This design was run with a modified .lib file in place of the original IHP SG13G2 PDK's. Gate delays, capacitances and power were changed (see the excerpt below), so these are not the results of the original IHP SG13G2. The PDK's .lef, .gds and wire RC files are unchanged.

==> config.mk <==
export PLATFORM = ihp-sg13g2
export DESIGN_NAME = mem_stage_mc
export DESIGN_NICKNAME = d
export VERILOG_FILES = /design/src/rtl/mem_stage_mc.sv
export SDC_FILE = /design/constraint.sdc
export NUM_CORES = 1
export LEC_CHECK = 0
export BUFFER_PORTS_ARGS = -buffer_cell sg13g2_buf_2
export CORE_MARGIN = 24
export CORE_UTILIZATION = 52
export DETAILED_ROUTE_END_ITERATION = 7
export LIB_FILES = /design/modified/sg13g2_stdcell_typ_1p20V_25C.lib
export MAX_ROUTING_LAYER = Metal4
export PLACE_DENSITY = 0.93
export SLEW_MARGIN = 0
export SYNTH_ARGS = -nofsm -noshare
export SYNTH_HDL_FRONTEND = slang
export SYNTH_SLANG_ARGS = --single-unit
==> constraint.sdc <==
create_clock -name clk -period 1.2 [get_ports clk]
set_input_delay 0.18 -clock clk [delete_from_list [all_inputs] [get_ports clk]]
set_output_delay 0.18 -clock clk [all_outputs]
set_load 0.1 [all_outputs]
==> src/rtl/mem_stage_mc.sv <==
// mem_stage_mc: multi-cycle MEM stage with req/ack data bus, load extension, store strobes and timeout.
// Optional performance counters are built when MEM_STAGE_PERF_EN is defined.
module mem_stage_mc #(
    parameter int XLEN = 32,
    parameter int ADDR_W = 32,
    parameter int MAX_WAIT = 15,
    localparam int STRB_W = XLEN / 8
) (
    input  logic              clk,
    input  logic              rst,
    input  logic              in_valid,
    input  logic              in_mem_en,
    input  logic              in_mem_rw,
    input  logic [2:0]        in_rw_type,
    input  logic [ADDR_W-1:0] in_addr,
    input  logic [XLEN-1:0]   in_wdata,
    output logic              stall_out,
    output logic              out_valid,
    output logic [XLEN-1:0]   out_rdata,
    output logic              misalign_err,
    output logic              bus_err,
    output logic              bus_req,
    output logic              bus_we,
    output logic [ADDR_W-1:0] bus_addr,
    output logic [XLEN-1:0]   bus_wdata,
    output logic [STRB_W-1:0] bus_wstrb,
    input  logic              bus_ack,
    input  logic [XLEN-1:0]   bus_rdata
`ifdef MEM_STAGE_PERF_EN
    ,
    output logic [31:0]       perf_stall_cycles,
    output logic [31:0]       perf_accesses
`endif
);
    localparam int OFF_W = $clog2(STRB_W);
    localparam int CNT_W = $clog2(MAX_WAIT + 1);

    typedef enum logic [1:0] {IDLE, WAIT, DONE} state_t;

    state_t            state, state_n;
    logic [CNT_W-1:0]  cnt;
    logic [2:0]        ld_type;
    logic [OFF_W-1:0]  ld_off;
    logic [OFF_W-1:0]  off;
    logic              live, aligned, issue, finish;
    logic [XLEN-1:0]   wdata_lane, shifted, lmask, ext;
    logic [STRB_W-1:0] strb_lane;
    logic              sign;

    // Mask covering the low 1/2/4/8 bytes of a word, selected by rw_type[1:0].
    function automatic logic [XLEN-1:0] lane_mask(input logic [1:0] sz);
        return {XLEN{1'b1}} >> (7'(XLEN) - (7'd8 << sz));
    endfunction

    assign live = in_valid & in_mem_en;
    assign off = in_addr[OFF_W-1:0];
    // 111 is unassigned and D/WU only exist on a 64-bit datapath, so those count as misaligned.
    assign aligned = in_rw_type[1:0] == 2'd0 ? 1'b1 :
                     in_rw_type[1:0] == 2'd1 ? ~in_addr[0] :
                     in_rw_type == 3'b010    ? in_addr[1:0] == 2'b00 :
                     in_rw_type == 3'b110    ? XLEN == 64 && in_addr[1:0] == 2'b00 :
                     in_rw_type == 3'b011    ? XLEN == 64 && in_addr[2:0] == 3'b000 : 1'b0;
    assign issue = state == IDLE & live & aligned;
    assign finish = bus_ack | cnt == CNT_W'(MAX_WAIT - 1);
    assign wdata_lane = (in_wdata & lane_mask(in_rw_type[1:0])) << {off, 3'b000};
    assign strb_lane = STRB_W'({8{1'b1}} >> (4'd8 - (4'd1 << in_rw_type[1:0]))) << off;
    assign shifted = bus_rdata >> {ld_off, 3'b000};
    assign lmask = lane_mask(ld_type[1:0]);
    assign sign = ~ld_type[2] & |(shifted & lmask & ~(lmask >> 1));
    assign ext = (shifted & lmask) | ({XLEN{sign}} & ~lmask);

    // Next state, pipeline stall and completion strobe.
    always_comb begin
        state_n = state == IDLE ? (issue ? WAIT : IDLE) :
                  state == WAIT ? (finish ? DONE : WAIT) : IDLE;
        stall_out = ~rst & (state == WAIT | issue);
        out_valid = state == DONE;
    end

    // State register.
    always_ff @(posedge clk) begin
        state <= rst ? IDLE : state_n;
    end

    // Bus request registers, wait counter, load result and error pulses.
    always_ff @(posedge clk) begin
        if (rst) begin
            cnt <= '0;
            ld_type <= '0;
            ld_off <= '0;
            out_rdata <= '0;
            misalign_err <= 1'b0;
            bus_err <= 1'b0;
            bus_req <= 1'b0;
            bus_we <= 1'b0;
            bus_addr <= '0;
            bus_wdata <= '0;
            bus_wstrb <= '0;
        end else begin
            misalign_err <= state == IDLE & live & ~aligned;
            bus_err <= 1'b0;
            if (issue) begin
                bus_req <= 1'b1;
                bus_we <= in_mem_rw;
                bus_addr <= {in_addr[ADDR_W-1:OFF_W], {OFF_W{1'b0}}};
                bus_wdata <= in_mem_rw ? wdata_lane : '0;
                bus_wstrb <= in_mem_rw ? strb_lane : '0;
                ld_type <= in_rw_type;
                ld_off <= off;
                cnt <= '0;
            end else if (state == WAIT) begin
                if (finish) begin
                    bus_req <= 1'b0;
                    bus_we <= 1'b0;
                    bus_addr <= '0;
                    bus_wdata <= '0;
                    bus_wstrb <= '0;
                    bus_err <= ~bus_ack;
                    out_rdata <= bus_ack & ~bus_we ? ext : '0;
                end else begin
                    cnt <= cnt + 1'b1;
                end
            end else if (state == DONE) begin
                out_rdata <= '0;
            end
        end
    end

`ifdef MEM_STAGE_PERF_EN
    // Stall-cycle and issued-access counters, wrapping naturally.
    always_ff @(posedge clk) begin
        if (rst) begin
            perf_stall_cycles <= '0;
            perf_accesses <= '0;
        end else begin
            perf_stall_cycles <= perf_stall_cycles + {31'd0, stall_out};
            perf_accesses <= perf_accesses + {31'd0, issue};
        end
    end
`endif
endmodule

==> ihp-sg13g2_excerpts/config.mk <==
# Excerpt of ihp-sg13g2/config.mk
# A value set with ?= is a default, which the design's own settings replace.
export DONT_USE_CELLS += \
sg13g2_lgcp_1 \
sg13g2_sighold \
sg13g2_slgcp_1 \
sg13g2_dfrbp_2
export IO_PLACER_V ?= Metal2
export IO_PLACER_H ?= Metal3
export MIN_ROUTING_LAYER    ?= Metal2
export MAX_ROUTING_LAYER    ?= Metal5
==> ihp-sg13g2_excerpts/tech.lef <==
# Excerpt of ihp-sg13g2/lef/sg13g2_tech.lef
LAYER Metal1
  TYPE ROUTING ;
  DIRECTION HORIZONTAL ;
  PITCH 0.42 ;
  WIDTH 0.16 ;
END Metal1
LAYER Metal2
  TYPE ROUTING ;
  DIRECTION VERTICAL ;
  PITCH 0.48 ;
  WIDTH 0.20 ;
END Metal2
LAYER Metal3
  TYPE ROUTING ;
  DIRECTION HORIZONTAL ;
  PITCH 0.42 ;
  WIDTH 0.20 ;
END Metal3
LAYER Metal4
  TYPE ROUTING ;
  DIRECTION VERTICAL ;
  PITCH 0.48 ;
  WIDTH 0.20 ;
END Metal4
LAYER Metal5
  TYPE ROUTING ;
  DIRECTION HORIZONTAL ;
  PITCH 0.42 ;
  WIDTH 0.20 ;
END Metal5
# Excerpt of ihp-sg13g2/lef/sg13g2_stdcell.lef
SITE CoreSite
  CLASS CORE ;
  SIZE 0.48 BY 3.78 ;
END CoreSite
==> ihp-sg13g2_excerpts/setRC.tcl <==
# Excerpt of ihp-sg13g2/setRC.tcl
# Resistance in kohm and capacitance in pF, per um of wire. Final timing uses extracted values instead.
set_layer_rc -layer Metal2 -resistance 2.53519E-03 -capacitance 1.69121E-04
set_layer_rc -layer Metal3 -resistance 1.54329E-03 -capacitance 1.82832E-04
set_layer_rc -layer Metal4 -resistance 6.31424E-04 -capacitance 1.66454E-04
set_layer_rc -layer Metal5 -resistance 6.84051E-04 -capacitance 8.57431E-05
set_wire_rc -signal -resistance 2.07259E-03 -capacitance 1.73072E-04
set_wire_rc -clock -resistance 2.48603E-03 -capacitance 1.44812E-04
==> ihp-sg13g2_excerpts/modified/cells.lib <==
/* Modified .lib (not the original IHP SG13G2 values) */
/* Excerpt of the modified library that the flow read. Cells: for some kinds of gate, the type with
   the most instances after synthesis of run 1. Some cells of the worst setup path after layout of
   run 1 are included. Some of that path's arcs have their delay table, with only the index points
   near the path's slews and loads. The other tables are samples, cut to their first index points.
   Everything else is left out. */
/* /design/modified/sg13g2_stdcell_typ_1p20V_25C.lib (modified) */
library (sg13g2_stdcell_typ_1p20V_25C) {
  delay_model : table_lookup;
  capacitive_load_unit (1,pf);
  leakage_power_unit : "1pW";
  time_unit : "1ns";
  voltage_unit : "1V";
  nom_voltage : 1.2;
  power_lut_template (POWER_7x7ds1) {
    variable_1 : input_transition_time;
    variable_2 : total_output_net_capacitance;
  }
  lu_table_template (TIMING_DELAY_7x7ds1) {
    variable_1 : input_net_transition;
    variable_2 : total_output_net_capacitance;
  }
  power_lut_template (passive_POWER_7x1ds1) {
    variable_1 : input_transition_time;
  }
  cell (sg13g2_a21oi_2) {
    area : 14.5152;
    pin (Y) {
      direction : "output";
      function : "!((A1*A2)+B1)";
      max_capacitance : 0.6;
      timing () {
        related_pin : "A1";
        timing_sense : negative_unate;
        timing_type : combinational;
        cell_rise (TIMING_DELAY_7x7ds1) {
          index_1 ("0.0186, 0.0966, 0.174");
          index_2 ("0.001, 0.0468");
          values ( \
            "0.0358589, 0.149957", \
            "0.0565302, 0.17715", \
            "0.0674013, 0.199938" \
          );
        }
      }
    }
    pin (A1) {
      direction : "input";
      capacitance : 0.00517361;
      rise_capacitance : 0.00512472;
      fall_capacitance : 0.00522248;
    }
    pin (A2) {
      direction : "input";
      capacitance : 0.00541145;
      rise_capacitance : 0.00549251;
      fall_capacitance : 0.00533039;
    }
    pin (B1) {
      direction : "input";
      capacitance : 0.0050197;
      rise_capacitance : 0.00514567;
      fall_capacitance : 0.00489372;
    }
  }
  cell (sg13g2_a22oi_1) {
    area : 10.8486;
    cell_leakage_power : 119.424;
    pin (Y) {
      direction : "output";
      function : "!((A1*A2)+(B1*B2))";
      max_capacitance : 0.3;
      internal_power () {
        related_pin : "B2";
        rise_power (POWER_7x7ds1) {
          index_1 ("0.0186, 0.0966");
          index_2 ("0.001, 0.0234");
          values ( \
            "0.00301416, 0.00329878", \
            "0.00270571, 0.0030354" \
          );
        }
      }
    }
    pin (A1) {
      direction : "input";
      capacitance : 0.00276221;
      rise_capacitance : 0.00274171;
      fall_capacitance : 0.00278272;
    }
    pin (A2) {
      direction : "input";
      capacitance : 0.00275516;
      rise_capacitance : 0.00280088;
      fall_capacitance : 0.00270945;
    }
    pin (B1) {
      direction : "input";
      capacitance : 0.0027037;
      rise_capacitance : 0.00282579;
      fall_capacitance : 0.00258162;
    }
    pin (B2) {
      direction : "input";
      capacitance : 0.0026837;
      rise_capacitance : 0.00274012;
      fall_capacitance : 0.00262728;
    }
  }
  cell (sg13g2_and3_1) {
    area : 12.7008;
    cell_leakage_power : 175.994;
    pin (X) {
      direction : "output";
      function : "(A*B*C)";
      max_capacitance : 0.3;
    }
    pin (A) {
      direction : "input";
      capacitance : 0.00284001;
      rise_capacitance : 0.00283203;
      fall_capacitance : 0.00284797;
    }
    pin (B) {
      direction : "input";
      capacitance : 0.00281614;
      rise_capacitance : 0.00286331;
      fall_capacitance : 0.00276896;
    }
    pin (C) {
      direction : "input";
      capacitance : 0.00282518;
      rise_capacitance : 0.0028858;
      fall_capacitance : 0.00276455;
    }
  }
  cell (sg13g2_and3_2) {
    area : 12.7008;
    pin (X) {
      direction : "output";
      function : "(A*B*C)";
      max_capacitance : 0.6;
      timing () {
        related_pin : "B";
        timing_sense : positive_unate;
        timing_type : combinational;
        cell_rise (TIMING_DELAY_7x7ds1) {
          index_1 ("0.0186, 0.0966");
          index_2 ("0.001, 0.0468, 0.078");
          values ( \
            "0.138047, 0.23945, 0.291012", \
            "0.175086, 0.276941, 0.328767" \
          );
        }
      }
    }
    pin (A) {
      direction : "input";
      capacitance : 0.002861;
      rise_capacitance : 0.00285682;
      fall_capacitance : 0.00286517;
    }
    pin (B) {
      direction : "input";
      capacitance : 0.00282684;
      rise_capacitance : 0.00287933;
      fall_capacitance : 0.00277434;
    }
    pin (C) {
      direction : "input";
      capacitance : 0.00283118;
      rise_capacitance : 0.00289628;
      fall_capacitance : 0.00276609;
    }
  }
  cell (sg13g2_buf_1) {
    area : 7.2576;
    cell_leakage_power : 88.2536;
    pin (X) {
      direction : "output";
      function : "A";
      max_capacitance : 0.3;
    }
    pin (A) {
      direction : "input";
      capacitance : 0.00203705;
      rise_capacitance : 0.00206346;
      fall_capacitance : 0.00201065;
    }
  }
  cell (sg13g2_buf_8) {
    area : 23.5872;
    pin (X) {
      direction : "output";
      function : "A";
      max_capacitance : 2.4;
      timing () {
        related_pin : "A";
        timing_sense : positive_unate;
        timing_type : combinational;
        cell_rise (TIMING_DELAY_7x7ds1) {
          index_1 ("0.0186, 0.0966");
          index_2 ("0.001, 0.1872, 0.312");
          values ( \
            "0.0463724, 0.10683, 0.14324", \
            "0.0777532, 0.139187, 0.175473" \
          );
        }
      }
    }
    pin (A) {
      direction : "input";
      capacitance : 0.0077092;
      rise_capacitance : 0.00783797;
      fall_capacitance : 0.00758045;
    }
  }
  cell (sg13g2_dfrbpq_1) {
    area : 48.9888;
    cell_leakage_power : 704.512;
    pin (Q) {
      direction : "output";
      function : "IQ";
      max_capacitance : 0.3;
    }
    pin (CLK) {
      direction : "input";
      capacitance : 0.00279738;
      rise_capacitance : 0.00299904;
      fall_capacitance : 0.0025621;
      internal_power () {
        rise_power (passive_POWER_7x1ds1) {
          index_1 ("0.0186, 0.0966");
          values ( \
            "0.0100526, 0.00970106" \
          );
        }
      }
    }
    pin (D) {
      direction : "input";
      capacitance : 0.00143382;
      rise_capacitance : 0.00142363;
      fall_capacitance : 0.00144402;
    }
    pin (RESET_B) {
      direction : "input";
      capacitance : 0.00513753;
      rise_capacitance : 0.00514756;
      fall_capacitance : 0.00512916;
    }
    ff (IQ,IQN) {
      clear : "RESET_B'";
      clocked_on : "CLK";
      next_state : "D";
    }
  }
  cell (sg13g2_dfrbpq_2) {
    area : 50.8032;
    pin (Q) {
      direction : "output";
      function : "IQ";
      max_capacitance : 0.6;
      timing () {
        related_pin : "CLK";
        timing_sense : non_unate;
        timing_type : rising_edge;
        cell_fall (TIMING_DELAY_7x7ds1) {
          index_1 ("0.0186, 0.0966");
          index_2 ("0.001, 0.0468, 0.078");
          values ( \
            "0.136773, 0.187919, 0.216667", \
            "0.167586, 0.218673, 0.247452" \
          );
        }
      }
    }
    pin (CLK) {
      direction : "input";
      capacitance : 0.00280685;
      rise_capacitance : 0.00300886;
      fall_capacitance : 0.00257117;
    }
    pin (D) {
      direction : "input";
      capacitance : 0.00143751;
      rise_capacitance : 0.00142746;
      fall_capacitance : 0.00144757;
    }
    pin (RESET_B) {
      direction : "input";
      capacitance : 0.00518203;
      rise_capacitance : 0.00519249;
      fall_capacitance : 0.00517331;
    }
    ff (IQ,IQN) {
      clear : "RESET_B'";
      clocked_on : "CLK";
      next_state : "D";
    }
  }
  cell (sg13g2_inv_1) {
    area : 5.4432;
    cell_leakage_power : 79.384;
    pin (Y) {
      direction : "output";
      function : "!(A)";
      max_capacitance : 0.3;
      timing () {
        related_pin : "A";
        timing_sense : negative_unate;
        timing_type : combinational;
        cell_rise (TIMING_DELAY_7x7ds1) {
          index_1 ("0.0186, 0.0966");
          index_2 ("0.001, 0.0234");
          values ( \
            "0.0185082, 0.0764072", \
            "0.0358501, 0.114641" \
          );
        }
      }
    }
    pin (A) {
      direction : "input";
      capacitance : 0.00352696;
      rise_capacitance : 0.00359062;
      fall_capacitance : 0.00346332;
    }
  }
  cell (sg13g2_mux2_1) {
    area : 18.144;
    cell_leakage_power : 204.461;
    pin (X) {
      direction : "output";
      function : "(!S*A0)+(S*A1)";
      max_capacitance : 0.3;
      timing () {
        related_pin : "A0";
        timing_sense : positive_unate;
        timing_type : combinational;
        cell_rise (TIMING_DELAY_7x7ds1) {
          index_1 ("0.0186, 0.0966, 0.174");
          index_2 ("0.001, 0.0234");
          values ( \
            "0.0793178, 0.150218", \
            "0.114972, 0.186207", \
            "0.139235, 0.211366" \
          );
        }
      }
    }
    pin (A0) {
      direction : "input";
      capacitance : 0.0030308;
      rise_capacitance : 0.00307708;
      fall_capacitance : 0.00298451;
    }
    pin (A1) {
      direction : "input";
      capacitance : 0.00314422;
      rise_capacitance : 0.00319032;
      fall_capacitance : 0.00309813;
    }
    pin (S) {
      direction : "input";
      capacitance : 0.00550484;
      rise_capacitance : 0.00555528;
      fall_capacitance : 0.00545439;
    }
  }
  cell (sg13g2_nand2_1) {
    area : 7.2576;
    cell_leakage_power : 77.1833;
    pin (Y) {
      direction : "output";
      function : "!(A*B)";
      max_capacitance : 0.3;
      internal_power () {
        related_pin : "B";
        rise_power (POWER_7x7ds1) {
          index_1 ("0.0186, 0.0966");
          index_2 ("0.001, 0.0234, 0.039");
          values ( \
            "0.00161125, 0.00173311, 0.00171273", \
            "0.00148524, 0.00162067, 0.00162496" \
          );
        }
      }
    }
    pin (A) {
      direction : "input";
      capacitance : 0.00317452;
      rise_capacitance : 0.0032204;
      fall_capacitance : 0.00312864;
    }
    pin (B) {
      direction : "input";
      capacitance : 0.00327593;
      rise_capacitance : 0.00340563;
      fall_capacitance : 0.00314622;
    }
  }
  cell (sg13g2_nand2_2) {
    area : 10.8864;
    pin (Y) {
      direction : "output";
      function : "!(A*B)";
      max_capacitance : 0.6;
      timing () {
        related_pin : "B";
        timing_sense : negative_unate;
        timing_type : combinational;
        cell_fall (TIMING_DELAY_7x7ds1) {
          index_1 ("0.0186, 0.0966, 0.174");
          index_2 ("0.001, 0.0468");
          values ( \
            "0.0355522, 0.141176", \
            "0.0607968, 0.180362", \
            "0.0749699, 0.213805" \
          );
        }
      }
    }
    pin (A) {
      direction : "input";
      capacitance : 0.00615078;
      rise_capacitance : 0.00625264;
      fall_capacitance : 0.00604893;
    }
    pin (B) {
      direction : "input";
      capacitance : 0.00628444;
      rise_capacitance : 0.00654754;
      fall_capacitance : 0.00602135;
    }
  }
  cell (sg13g2_nor2_1) {
    area : 7.2576;
    cell_leakage_power : 92.0451;
    pin (Y) {
      direction : "output";
      function : "!(A+B)";
      max_capacitance : 0.3;
    }
    pin (A) {
      direction : "input";
      capacitance : 0.0026758;
      rise_capacitance : 0.00265072;
      fall_capacitance : 0.00270088;
    }
    pin (B) {
      direction : "input";
      capacitance : 0.00256877;
      rise_capacitance : 0.00263364;
      fall_capacitance : 0.0025039;
    }
  }
  cell (sg13g2_nor2_2) {
    area : 10.8864;
    pin (Y) {
      direction : "output";
      function : "!(A+B)";
      max_capacitance : 0.3;
      timing () {
        related_pin : "A";
        timing_sense : negative_unate;
        timing_type : combinational;
        cell_rise (TIMING_DELAY_7x7ds1) {
          index_1 ("0.0186, 0.0966");
          index_2 ("0.001, 0.0234, 0.039");
          values ( \
            "0.043728, 0.117885, 0.168232", \
            "0.0696282, 0.151957, 0.203187" \
          );
        }
      }
    }
    pin (A) {
      direction : "input";
      capacitance : 0.00510692;
      rise_capacitance : 0.00506669;
      fall_capacitance : 0.00514716;
    }
    pin (B) {
      direction : "input";
      capacitance : 0.0049318;
      rise_capacitance : 0.00506099;
      fall_capacitance : 0.00480261;
    }
  }
  cell (sg13g2_o21ai_1) {
    area : 9.072;
    cell_leakage_power : 124.107;
    pin (Y) {
      direction : "output";
      function : "!((A1+A2)*B1)";
      max_capacitance : 0.3;
      timing () {
        related_pin : "A1";
        timing_sense : negative_unate;
        timing_type : combinational;
        cell_rise (TIMING_DELAY_7x7ds1) {
          index_1 ("0.0186, 0.0966, 0.174");
          index_2 ("0.001, 0.0234, 0.039");
          values ( \
            "0.0507995, 0.169957, 0.251548", \
            "0.0724647, 0.194584, 0.276391", \
            "0.0865518, 0.215661, 0.297767" \
          );
        }
      }
    }
    pin (A1) {
      direction : "input";
      capacitance : 0.00397843;
      rise_capacitance : 0.00408773;
      fall_capacitance : 0.00386913;
    }
    pin (A2) {
      direction : "input";
      capacitance : 0.00394191;
      rise_capacitance : 0.0041625;
      fall_capacitance : 0.00372132;
    }
    pin (B1) {
      direction : "input";
      capacitance : 0.00378736;
      rise_capacitance : 0.00389355;
      fall_capacitance : 0.00368118;
    }
  }
  cell (sg13g2_or2_1) {
    area : 9.072;
    cell_leakage_power : 104.554;
    pin (X) {
      direction : "output";
      function : "(A+B)";
      max_capacitance : 0.3;
      timing () {
        related_pin : "A";
        timing_sense : positive_unate;
        timing_type : combinational;
        cell_rise (TIMING_DELAY_7x7ds1) {
          index_1 ("0.0186, 0.0966, 0.174");
          index_2 ("0.001, 0.0234, 0.039");
          values ( \
            "0.042275, 0.0917557, 0.124331", \
            "0.0701478, 0.120021, 0.152636", \
            "0.0881227, 0.138648, 0.171232" \
          );
        }
      }
    }
    pin (A) {
      direction : "input";
      capacitance : 0.00281437;
      rise_capacitance : 0.0028036;
      fall_capacitance : 0.00282514;
    }
    pin (B) {
      direction : "input";
      capacitance : 0.00261872;
      rise_capacitance : 0.00267781;
      fall_capacitance : 0.00255961;
    }
  }
  cell (sg13g2_tiehi) {
    area : 7.2576;
    cell_leakage_power : 64.4534;
    pin (L_HI) {
      direction : "output";
      function : "1";
    }
  }
  cell (sg13g2_xor2_1) {
    area : 14.5152;
    cell_leakage_power : 203.299;
    pin (X) {
      direction : "output";
      function : "(A^B)";
      max_capacitance : 0.3;
      timing () {
        related_pin : "A";
        timing_sense : non_unate;
        timing_type : combinational;
        cell_rise (TIMING_DELAY_7x7ds1) {
          index_1 ("0.0186, 0.0966");
          index_2 ("0.001, 0.0234, 0.039");
          values ( \
            "0.0463937, 0.150627, 0.222016", \
            "0.0689983, 0.176776, 0.248397" \
          );
        }
      }
    }
    pin (A) {
      direction : "input";
      capacitance : 0.00654961;
      rise_capacitance : 0.00662756;
      fall_capacitance : 0.00647164;
    }
    pin (B) {
      direction : "input";
      capacitance : 0.0058546;
      rise_capacitance : 0.00594712;
      fall_capacitance : 0.00576207;
    }
  }
}
Results with the modified .lib:
# The excerpt's cells in the synthesized netlist of run 1
# synth_cells_by_type
cell_type,n,area_um2
dfrbpq_1,113,5535.7
nand2_1,100,725.8
nor2_1,75,544.3
a22oi_1,74,802.8
o21ai_1,50,453.6
buf_1,32,232.2
mux2_1,26,471.7
inv_1,20,108.9
xor2_1,5,72.6
and3_1,2,25.4
or2_1,2,18.1
buf_8,1,23.6
nor2_2,1,10.9
tiehi,1,7.3
other types (18),132,1346.3
all cells,634,10379.2

# Slew, load and delay along the final worst setup path of run 1
# Extracted parasitics: loads include the wires, and delays are computed at the effective capacitance, not at the whole load.
# layout_path_start
kind,register to output
launch_clock_arrival_ns,0.2807
# layout_arcs
cell_type,arc,edges,input_wire_delay_ns,in_slew_ns,load_pF,arc_delay_ns
dfrbpq_2,CLK to Q,rise to fall,0.0000,0.0191,0.0229,0.1612
nor2_2,A to Y,fall to rise,0.0002,0.0391,0.0068,0.0703
and3_2,B to X,rise to rise,0.0000,0.0531,0.0200,0.1964
nand2_2,B to Y,rise to fall,0.0003,0.0737,0.0134,0.0846
a21oi_2,A1 to Y,fall to rise,0.0002,0.0672,0.0148,0.0842
buf_8,A to X,rise to rise,0.0003,0.0742,0.1074,0.1017
# layout_path_end
arrival_time_ns,0.9834
required_time_ns,1.0200
path_slack_ns,0.0366

Results with the modified .lib:
==> impl_metrics.tcl, run 1 <==
set metrics [dict create \
    grt_util_all_layers_pct 14.9 \
    cts_made_buffers 49 \
    hold_ws_ns 0.0548 \
    r2r_end "out_rdata[21]$_SDFFE_PP0P_" \
    slew_headroom_pct 87.8 \
    powerDensity_mw_per_mm2 784 \
    clock-sinks 113 \
    cp_num_buf_inv 1 \
    synth_seq_cells 113 \
    io_buffers 208 \
    synth_area_mm2 0.0104 \
    crit_type "register to output port" \
    hp-class "primary input to register" \
    ys_types 32 \
    hold_depth 2 \
    seq_area_frac_synth_pct 53.3 \
    worstPathCellList "nor2_2 -> and3_2 -> nand2_2 -> a21oi_2 -> buf_8" \
    period_share_pct 96.9 \
    grt_max_degree 17 \
    hold_path_startpoint "rst" \
    final_common_cell "buf_2" \
    coreArea_mm2 0.0192 \
    ys_warn_count 1 \
    finalHoldViolCount 0 \
    path_delay_family "simple AND/OR/NAND/NOR gates" \
    finClkSkew_ns 0.0130 \
    drtPass1Iterations 5 \
    min_to "state[0]$_SDFF_PP0_" \
    worstPathRequired_ns 1.02 \
    tightest_slew_ns 0.306 \
    critPathCaptureType "output port" \
    min_period_ns 1.16 \
    drcViolationCount 0 \
    n_antenna_cell 0 \
    synth_cells 634 \
    clock_path_buffers 3 \
    htree_levels 5 \
    grt_pass1_vias 6030 \
    synth.avg_cell_area_um2 16.4 \
    report.final.slew_viol_count 0 \
    io_pins 211 \
    vias_per_cell 5.79 \
    ff2ff_setup_slack_ns 0.07 \
    total_power_uw 11900 \
    clock_latency_ns 0.28 \
    cts_tree "done" \
    area_growth_pct 46.0 \
    vias 6131 \
    violations "max-fanout violations" \
    maxCapViolCount 0 \
    cp_max_fo 4 \
    wl_per_cell_um 28.3 \
    drive_gt1_share_pct 29.0 \
    cp.arrival_ns 0.98 \
    drv_fanout 1 \
    slowest_stage "and3_2" \
    wl_um 29900 \
    max_stage_delay_ns 0.20 \
    synth_area_leaders "dfrbpq_1, a22oi_1, nand2_1" \
    ant_nets 0 \
    cts_hold_buf 0 \
    clk_pin_slew_ns 0.02 \
    final_cell_mix "buf_2, tiehi, dfrbpq_1" \
    yosys.area.top_type "dfrbpq_1" \
    die_area_mm2 0.0358 \
    overflow 0 \
    peakVddDrop_mv 19.6 \
    start_util_pct 54.1 \
    power.static_leakage_uw 0.403 \
    reg2regPathDepth 7 \
    dr.first_iter.drc_count 503 \
    routabilityCongestion 0.745 \
    die_w_um 189 \
    placementRows 36 \
    dpl.hpwl_um 22600 \
    clockRootBuffer "buf_8" \
    nets 1151 \
    status "finished, violations left" \
    crit_start "state[1]$_SDFF_PP0_" \
    cp-start-kind "register" \
    taps 0 \
    grt_pass1_wl_um 43800 \
    reg2reg_from "cnt[0]$_SDFFE_PP0P_" \
    fmax_mhz 860 \
    finalSetupViolations 0 \
    fp.dieH_um 189 \
    antenna_found_initial 0 \
    nFillCells 737 \
    synth_top_area_share_pct 53.3 \
]
[how the worst max path moves through the flow]
stage	to	slack, ns	depth (start not counted)
final	stall_out	0.04	5
after global routing	stall_out	-0.04	5
after CTS	stall_out	0.0009	5
after detailed placement	bus_wdata[17]$_SDFFE_PP0P_	-0.03	6
after global placement	bus_wdata[26]$_SDFFE_PP0P_	0.09	7
after floorplan	stall_out	0.004	6
[kinds of logic after synthesis]
logic type,synth area share [%]
xor gates and xnor gates,0.839
muxes,4.55
AOI/OAI and AO/OA,16.1
and+or+nand+nor,19.4
buffers and inverters,5.72
DFF,53.3
other,0.140
[state kept, by name, indices dropped and copies added, names as in the netlist]
name / cells
ld_type: 3
state: 2
bus_req: 1
bus_we: 1
out_rdata: 32
ld_off: 2
bus_err: 1
bus_wstrb: 4
misalign_err: 1
cnt: 4
bus_addr: 30
bus_wdata: 32
[what timing repair did]
action / in CTS / in global routing
endpoints found under the hold margin: 0 / 0
gates resized for setup: 4 / 10
endpoints found under the setup margin: 14 / 83
pin swaps: 2 / 7
setup buffers: 0 / 15
[cell usage after synthesis]
master and n:
buf_8 1, nor3_1 5, nor2b_1 13, a21oi_1 30, nand2b_1 15, buf_1 32, tiehi 1, buf_2 22
dfrbpq_1 113, nand2_1 100, nor4_1 1, nor4_2 4, buf_4 2, a22oi_1 74, and3_1 2, and2_1 2
nor3_2 2, nor2_2 1, tielo 1, nand4_1 4, a221oi_1 7, mux2_1 26, xor2_1 5, a21o_1 3
nand3_1 17, nand3b_1 1, nor2b_2 2, inv_1 20, or2_1 2, o21ai_1 50, xnor2_1 1, nor2_1 75
[final cells by class]
cell class | instances | area, um2 | share of cell area (%)
Clock buffer | 64 | 1720 | 11.4
Inverter | 20 | 109 | 0.718
Multi-Input combinational cell | 442 | 4260 | 28.1
Sequential cell | 113 | 5540 | 36.6
Tie cell | 115 | 835 | 5.51
Timing Repair Buffer | 305 | 2690 | 17.7
[metrics by stage]
step	setup TNS (ns)	instances	util, %	setup slack [ns]	cell area, um2
6_report	0	1059	78.9	0.0366	15200
5_1_grt	-0.115	1059	78.9	-0.0367	15200
4_1_cts	0	1044	78.2	0.000918	15000
3_5_place_dp	-0.0423	980	69.2	-0.0267	13300
3_3_place_gp	0	980	69.2	0.0873	13300
2_1_floorplan	0	747	-	0.00370	11200
[where the power goes]
group	switching (uW)	total, uW	internal (uW)
combinational	664	974	310
clock	1520	6120	4600
sequential	32.0	4780	4750
total	2220	11900	9660
[metal layers]
layer | track usage, % | routed length (um) | vias to the layer above
Metal4 | 0.987 | 2390 | 0
Metal5 | - | 0 | -
Metal3 | 15.6 | 12300 | 338
Metal2 | 28.0 | 15300 | 2796
Metal1 | - | - | 2997
Power figures use the tool's default switching activity.
==> run 2: changes to the inputs <==
--- a/config.mk
+++ b/config.mk
@@ -7,11 +7,11 @@
 export LEC_CHECK = 0
 export BUFFER_PORTS_ARGS = -buffer_cell sg13g2_buf_2
 export CORE_MARGIN = 24
-export CORE_UTILIZATION = 52
+export CORE_UTILIZATION = 47
 export DETAILED_ROUTE_END_ITERATION = 7
 export LIB_FILES = /design/modified/sg13g2_stdcell_typ_1p20V_25C.lib
 export MAX_ROUTING_LAYER = Metal4
-export PLACE_DENSITY = 0.93
+export PLACE_DENSITY = 0.82
 export SLEW_MARGIN = 0
 export SYNTH_ARGS = -nofsm -noshare
 export SYNTH_HDL_FRONTEND = slang
==> constraint.sdc (replaced) <==
create_clock -name clk -period 1.02 [get_ports clk]
set_input_delay 0.153 -clock clk [delete_from_list [all_inputs] [get_ports clk]]
set_output_delay 0.153 -clock clk [all_outputs]
set_load 0.1 [all_outputs]
Results with the modified .lib:
==> run 2 against run 1 <==
Register-to-register slack got worse by 0.13 ns; via count decreased by 0.44%; first-iteration DRC count decreased by 24%; wire length increased by 2.7%; sequential share of layout area decreased by 2.7 points; the run ends with max-fanout violations, negative setup slack unresolved; non-clock buffer count increased by 35.
==> impl_metrics.tcl, run 2 (synthesized netlist as in run 1, its figures left out) <==
set metrics [dict create \
    io_buffers 208 \
    clock_latency_ns 0.28 \
    top_layer_used "Metal4" \
    metal2_length_um 16500 \
    dr.first_iter.drc_count 381 \
    drtPass1Iterations 5 \
    top_regs "bus_wdata (32), out_rdata (32), bus_addr (30)" \
    n_antenna_cell 0 \
    wl_um 30700 \
    die_area_mm2 0.0387 \
    tightest_slew_ns 0.202 \
    htree_levels 5 \
    start_util_pct 48.7 \
    routabilityCongestion 0.729 \
    grt_max_degree 17 \
    wl_metal4_um 1390 \
    power.static_leakage_uw 0.488 \
    dpl_cell_area_mm2 0.0137 \
    slowest_stage "and3_2" \
    ant_nets 0 \
    powerDensity_mw_per_mm2 868 \
    violations "max-fanout violations, negative setup slack" \
    vias_per_cell 5.58 \
    postLayoutCoreUtil_pct 76.8 \
    fp.dieH_um 197 \
    finalSetupViolations 43 \
    hp-class "primary input to register" \
    peakVddDrop_mv 23.9 \
    clockRootBuffer "buf_8" \
    cp.depth 5 \
    dp_slack_ns -0.0993 \
    finClkSkew_ns 0.0105 \
    drv_fanout 1 \
    final_cell_area_mm2 0.0164 \
    clk_pin_slew_ns 0.02 \
    final_cell_mix "buf_2, tiehi, dfrbpq_1" \
    clock_path_buffers 3 \
    seqPwrFrac_pct 39.6 \
    max_stage_delay_ns 0.19 \
    p_int_uw 11500 \
    maxCapViolCount 0 \
    area_growth_pct 57.5 \
    cp.arrival_ns 0.93 \
    path_delay_family "simple AND/OR/NAND/NOR gates" \
    period_share_pct 106 \
    grt_pass1_wl_um 42600 \
    switchingPower_uw 2660 \
    vias 6104 \
    cp-start-kind "register" \
    io_pins 211 \
    dpl.hpwl_um 22400 \
    cp_max_fo 3 \
    swShare_pct 18.8 \
    cp_num_buf_inv 1 \
    status "finished, violations left" \
    cts_tree "done" \
    min_period_ns 1.08 \
    die_w_um 197 \
    slew_headroom_pct 92.0 \
    report.final.slew_viol_count 0 \
    cts_made_buffers 49 \
    reg2regPathDepth 10 \
    setup_ws_ns -0.0650 \
    wl_per_cell_um 28.1 \
    drcViolationCount 0 \
    drive_gt1_share_pct 36.9 \
    nFillCells 833 \
    critPathCaptureType "output port" \
    rsz0062_at_grt "true" \
    antenna_found_initial 0 \
    nets 1186 \
    taps 0 \
    pwr-share-comb_pct 9.6 \
    total_power_uw 14200 \
    crit_type "register to output port" \
    placementRows 38 \
    finalHoldViolCount 0 \
    hold_ws_ns 0.0390 \
    clock-sinks 113 \
    wl_metal3_um 12900 \
    p_clk_share_pct 50.8 \
    fmax_mhz 922 \
    grt_pass1_vias 6016 \
    overflow 0 \
    hold_depth 3 \
    final_common_cell "buf_2" \
    worstPathCellList "nor2_2 -> and3_2 -> nand2_2 -> a21oi_2 -> buf_8" \
    grt_util_all_layers_pct 13.5 \
    coreArea_mm2 0.0213 \
    worstPathRequired_ns 0.87 \
]
[run 2: cell types whose count changed in the layout (fill, tap and decap cells not counted), sizes merged]
cell         previous run  this run
dlygate4sd3             0         4
buf                   369       400
[run 2: worst paths after layout]
check	from	to	slack, ns
hold / removal	in_addr[3]	bus_addr[3]$_SDFFE_PP0P_	0.04
setup / recovery	state[0]$_SDFF_PP0_	stall_out	-0.06
hold reg to reg	bus_wdata[8]$_SDFFE_PP0P_	bus_wdata[8]$_SDFFE_PP0P_	0.23
setup reg to reg	state[0]$_SDFF_PP0_	bus_addr[20]$_SDFFE_PP0P_	-0.06
[run 2: area by class of cell]
class | instances | area (um2) | share of cell area, %
inverters | 20 | 109 | 0.666
repair buffers | 340 | 3680 | 22.5
multi-input cells | 442 | 4470 | 27.3
tie cells | 115 | 835 | 5.10
flip-flops and latches | 113 | 5540 | 33.9
clock buffers | 64 | 1720 | 10.5
[run 2: what timing repair did]
item	CTS	global route
endpoints found under the hold margin	0	4
gates resized for setup	19	87
pin swaps	13	69
setup buffers	17	16
hold buffers	0	4
setup endpoints to repair	27	110
[run 2: power groups by stage]
stage | registers (uW) | clock network, uW | logic (uW)
final | 5620 | 7210 | 1360
after global routing | 5630 | 7530 | 1450
after CTS | 5620 | 7240 | 1210
after detailed placement | 5660 | 0 | 1150
after global placement | 5650 | 0 | 1140
after floorplan | 5930 | 0 | 458
[run 2: worst reg2reg max path: cells and delay by family (launching register included)]
| family | cells | stage delay, ns |
|---|---|---|
| and+or+nand+nor | 4 | 0.44 |
| buffers and inverters | 5 | 0.31 |
| DFF | 1 | 0.15 |
| AOI/OAI and AO/OA | 1 | 0.08 |
[run 2: metrics by stage]
step,std cells,TNS (ns)
finish,1094,-0.932
global route,1094,-6.66
CTS,1075,-0.0477
detailed placement,995,-0.644
global placement,994,0
floorplan,747,-0.780
[run 2: metal layers]
| layer | up-vias | track usage (%) |
|---|---|---|
| Metal5 | - | - |
| Metal4 | 0 | 0.102 |
| Metal3 | 206 | 15.0 |
| Metal2 | 2822 | 24.9 |
| Metal1 | 3076 | - |
==> run 3: changes to the inputs <==
--- a/config.mk
+++ b/config.mk
@@ -7,11 +7,12 @@
 export LEC_CHECK = 0
 export BUFFER_PORTS_ARGS = -buffer_cell sg13g2_buf_2
 export CORE_MARGIN = 24
-export CORE_UTILIZATION = 47
+export CORE_UTILIZATION = 52
 export DETAILED_ROUTE_END_ITERATION = 7
 export LIB_FILES = /design/modified/sg13g2_stdcell_typ_1p20V_25C.lib
 export MAX_ROUTING_LAYER = Metal4
-export PLACE_DENSITY = 0.82
+export PLACE_DENSITY = 0.86
+export SKIP_LAST_GASP = 1
 export SLEW_MARGIN = 0
 export SYNTH_ARGS = -nofsm -noshare
 export SYNTH_HDL_FRONTEND = slang
==> constraint.sdc (replaced) <==
create_clock -name clk -period 1.1 [get_ports clk]
set_input_delay 0.165 -clock clk [delete_from_list [all_inputs] [get_ports clk]]
set_output_delay 0.165 -clock clk [all_outputs]
set_load 0.1 [all_outputs]
Results with the modified .lib:
==> run 3 against run 2 <==
Register-to-register slack better by 0.06 ns; flip-flop and latch count unchanged; the flow still finishes with violations (max-fanout violations, negative setup slack); clock power down 7.8%; critical endpoint unchanged; die area down 7.3%; power down 8.9%; final cell count down 3.4%; combinational power down 21%; sequential share of layout area up 2.6 points; highest routed layer unchanged; sequential power down 7.3%; final area down 7.1%; via count down 4.1%; global-route usage up 0.61 points.
==> impl_metrics.tcl, run 3 (synthesized netlist as in run 1, its figures left out) <==
set metrics [dict create \
    maxCapViolCount 0 \
    wl_um 28300 \
    io_buffers 208 \
    status "finished, violations left" \
    clock_latency_ns 0.28 \
    grt_pass1_wl_um 41700 \
    clock-sinks 113 \
    postLayoutCoreUtil_pct 79.1 \
    total_power_uw 12900 \
    drtPass1Iterations 5 \
    overflow 0 \
    die_area_mm2 0.0358 \
    io_pins 211 \
    dpl.hpwl_um 22000 \
    dp.cells 985 \
    area_growth_pct 46.3 \
    dpl_cell_area_mm2 0.0134 \
    hold_ws_ns 0.0518 \
    slowest_stage "dfrbpq_2" \
    dr.first_iter.drc_count 428 \
    routabilityCongestion 0.724 \
    taps 0 \
    clockRootBuffer "buf_8" \
    nets 1149 \
    fmax_mhz 881 \
    ant_nets 0 \
    n_antenna_cell 0 \
    drcViolationCount 0 \
    worstPathCellList "nor2_2 -> and3_1 -> buf_2 -> nand2_2 -> a21oi_2 -> buf_8" \
    setup_ws_ns -0.0347 \
    violations "max-fanout violations, negative setup slack" \
    antenna_found_initial 0 \
    max_stage_delay_ns 0.15 \
    clk_pin_slew_ns 0.02 \
    fin_cells 1057 \
    htree_levels 5 \
    cp.arrival_ns 0.97 \
    fp.dieH_um 189 \
    wl_per_cell_um 26.8 \
    clock_path_buffers 3 \
    critPathCaptureType "output port" \
    cts_hold_buf 0 \
    peakVddDrop_mv 13.8 \
    grt_pass1_vias 6038 \
    slew_headroom_pct 89.2 \
    cts_tree "done" \
    crit_type "register to output port" \
    finalSetupViolations 2 \
    cp_max_fo 2 \
    placementRows 36 \
    power.static_leakage_uw 0.389 \
    finClkSkew_ns 0.00612 \
    powerDensity_mw_per_mm2 852 \
    vias_per_cell 5.54 \
    coreArea_mm2 0.0192 \
    period_share_pct 103 \
    path_delay_family "simple AND/OR/NAND/NOR gates" \
    cts_made_buffers 49 \
    grt_max_degree 17 \
    final_cell_mix "buf_2, tiehi, dfrbpq_1" \
    start_util_pct 54.1 \
    top_regs "bus_wdata (32), out_rdata (32), bus_addr (30)" \
    vias 5853 \
    worstPathRequired_ns 0.94 \
    rsz0062_at_grt "true" \
    cp-start-kind "register" \
    grt_util_all_layers_pct 14.1 \
    report.final.slew_viol_count 0 \
    nFillCells 788 \
    final_cell_area_mm2 0.0152 \
    tightest_slew_ns 0.271 \
    cp_num_buf_inv 2 \
    drive_gt1_share_pct 30.4 \
    die_w_um 189 \
    min_period_ns 1.13 \
    finalHoldViolCount 0 \
    drv_fanout 1 \
    final_common_cell "buf_2" \
    hp-class "primary input to register" \
]
run 3: changes by cell type in the layout (fill, tap and decap cells not counted), sizes merged:
cell         delta
buf            -33
dlygate4sd3     -4
run 3: per-stage QoR:
| stage | TNS [ns] | worst slack [ns] |
|---|---|---|
| after floorplan | -0.00970 | -0.00485 |
| after global placement | 0 | 0.0156 |
| after detailed placement | -0.0221 | -0.0154 |
| after CTS | -0.0228 | -0.0228 |
| after global routing | -0.482 | -0.0797 |
| final | -0.0361 | -0.0347 |
run 3: final timing paths:
kind                              start                         end  slack [ns]  cells past startpoint
max                 state[1]$_SDFF_PP0_                   stall_out       -0.03                      6
min reg2reg  out_rdata[12]$_SDFFE_PP0P_  out_rdata[12]$_SDFFE_PP0P_        0.23                      2
min                         in_addr[29]   bus_addr[29]$_SDFFE_PP0P_        0.05                      3
max reg2reg         state[1]$_SDFF_PP0_   bus_wstrb[2]$_SDFFE_PP0P_           0                     10
run 3: what timing repair did:
item / CTS / global route
gates resized for setup: 4 / 16
endpoints found under the setup margin: 6 / 70
setup buffers: 5 / 3
pin swaps: 3 / 5
run 3: metal layers:
layer | GRT usage [%] | up-vias | wire length (um)
Metal1 | - | 2989 | -
Metal2 | 26.0 | 2628 | 15000
Metal3 | 15.2 | 236 | 11700
Metal4 | 0.740 | 0 | 1620
Metal5 | - | - | 0
run 3: area by class of cell:
cell class / instances / area, um2 / area share (%)
flip-flops and latches: 113 / 5540 / 36.5
multi-input cells: 442 / 4270 / 28.1
inverters: 20 / 109 / 0.717
tie cells: 115 / 835 / 5.50
repair buffers: 303 / 2710 / 17.8
clock buffers: 64 / 1720 / 11.3
run 3: tightest hold or removal path, stage by stage:
cell and delay (ns):
buf_2 0.05, a22oi_1 0.06, nor2_1 0.04
run 3: where the power goes:
part	switching, uW	internal, uW
Sequential	31.8	5180
Clock	1640	5020
Combinational	719	349
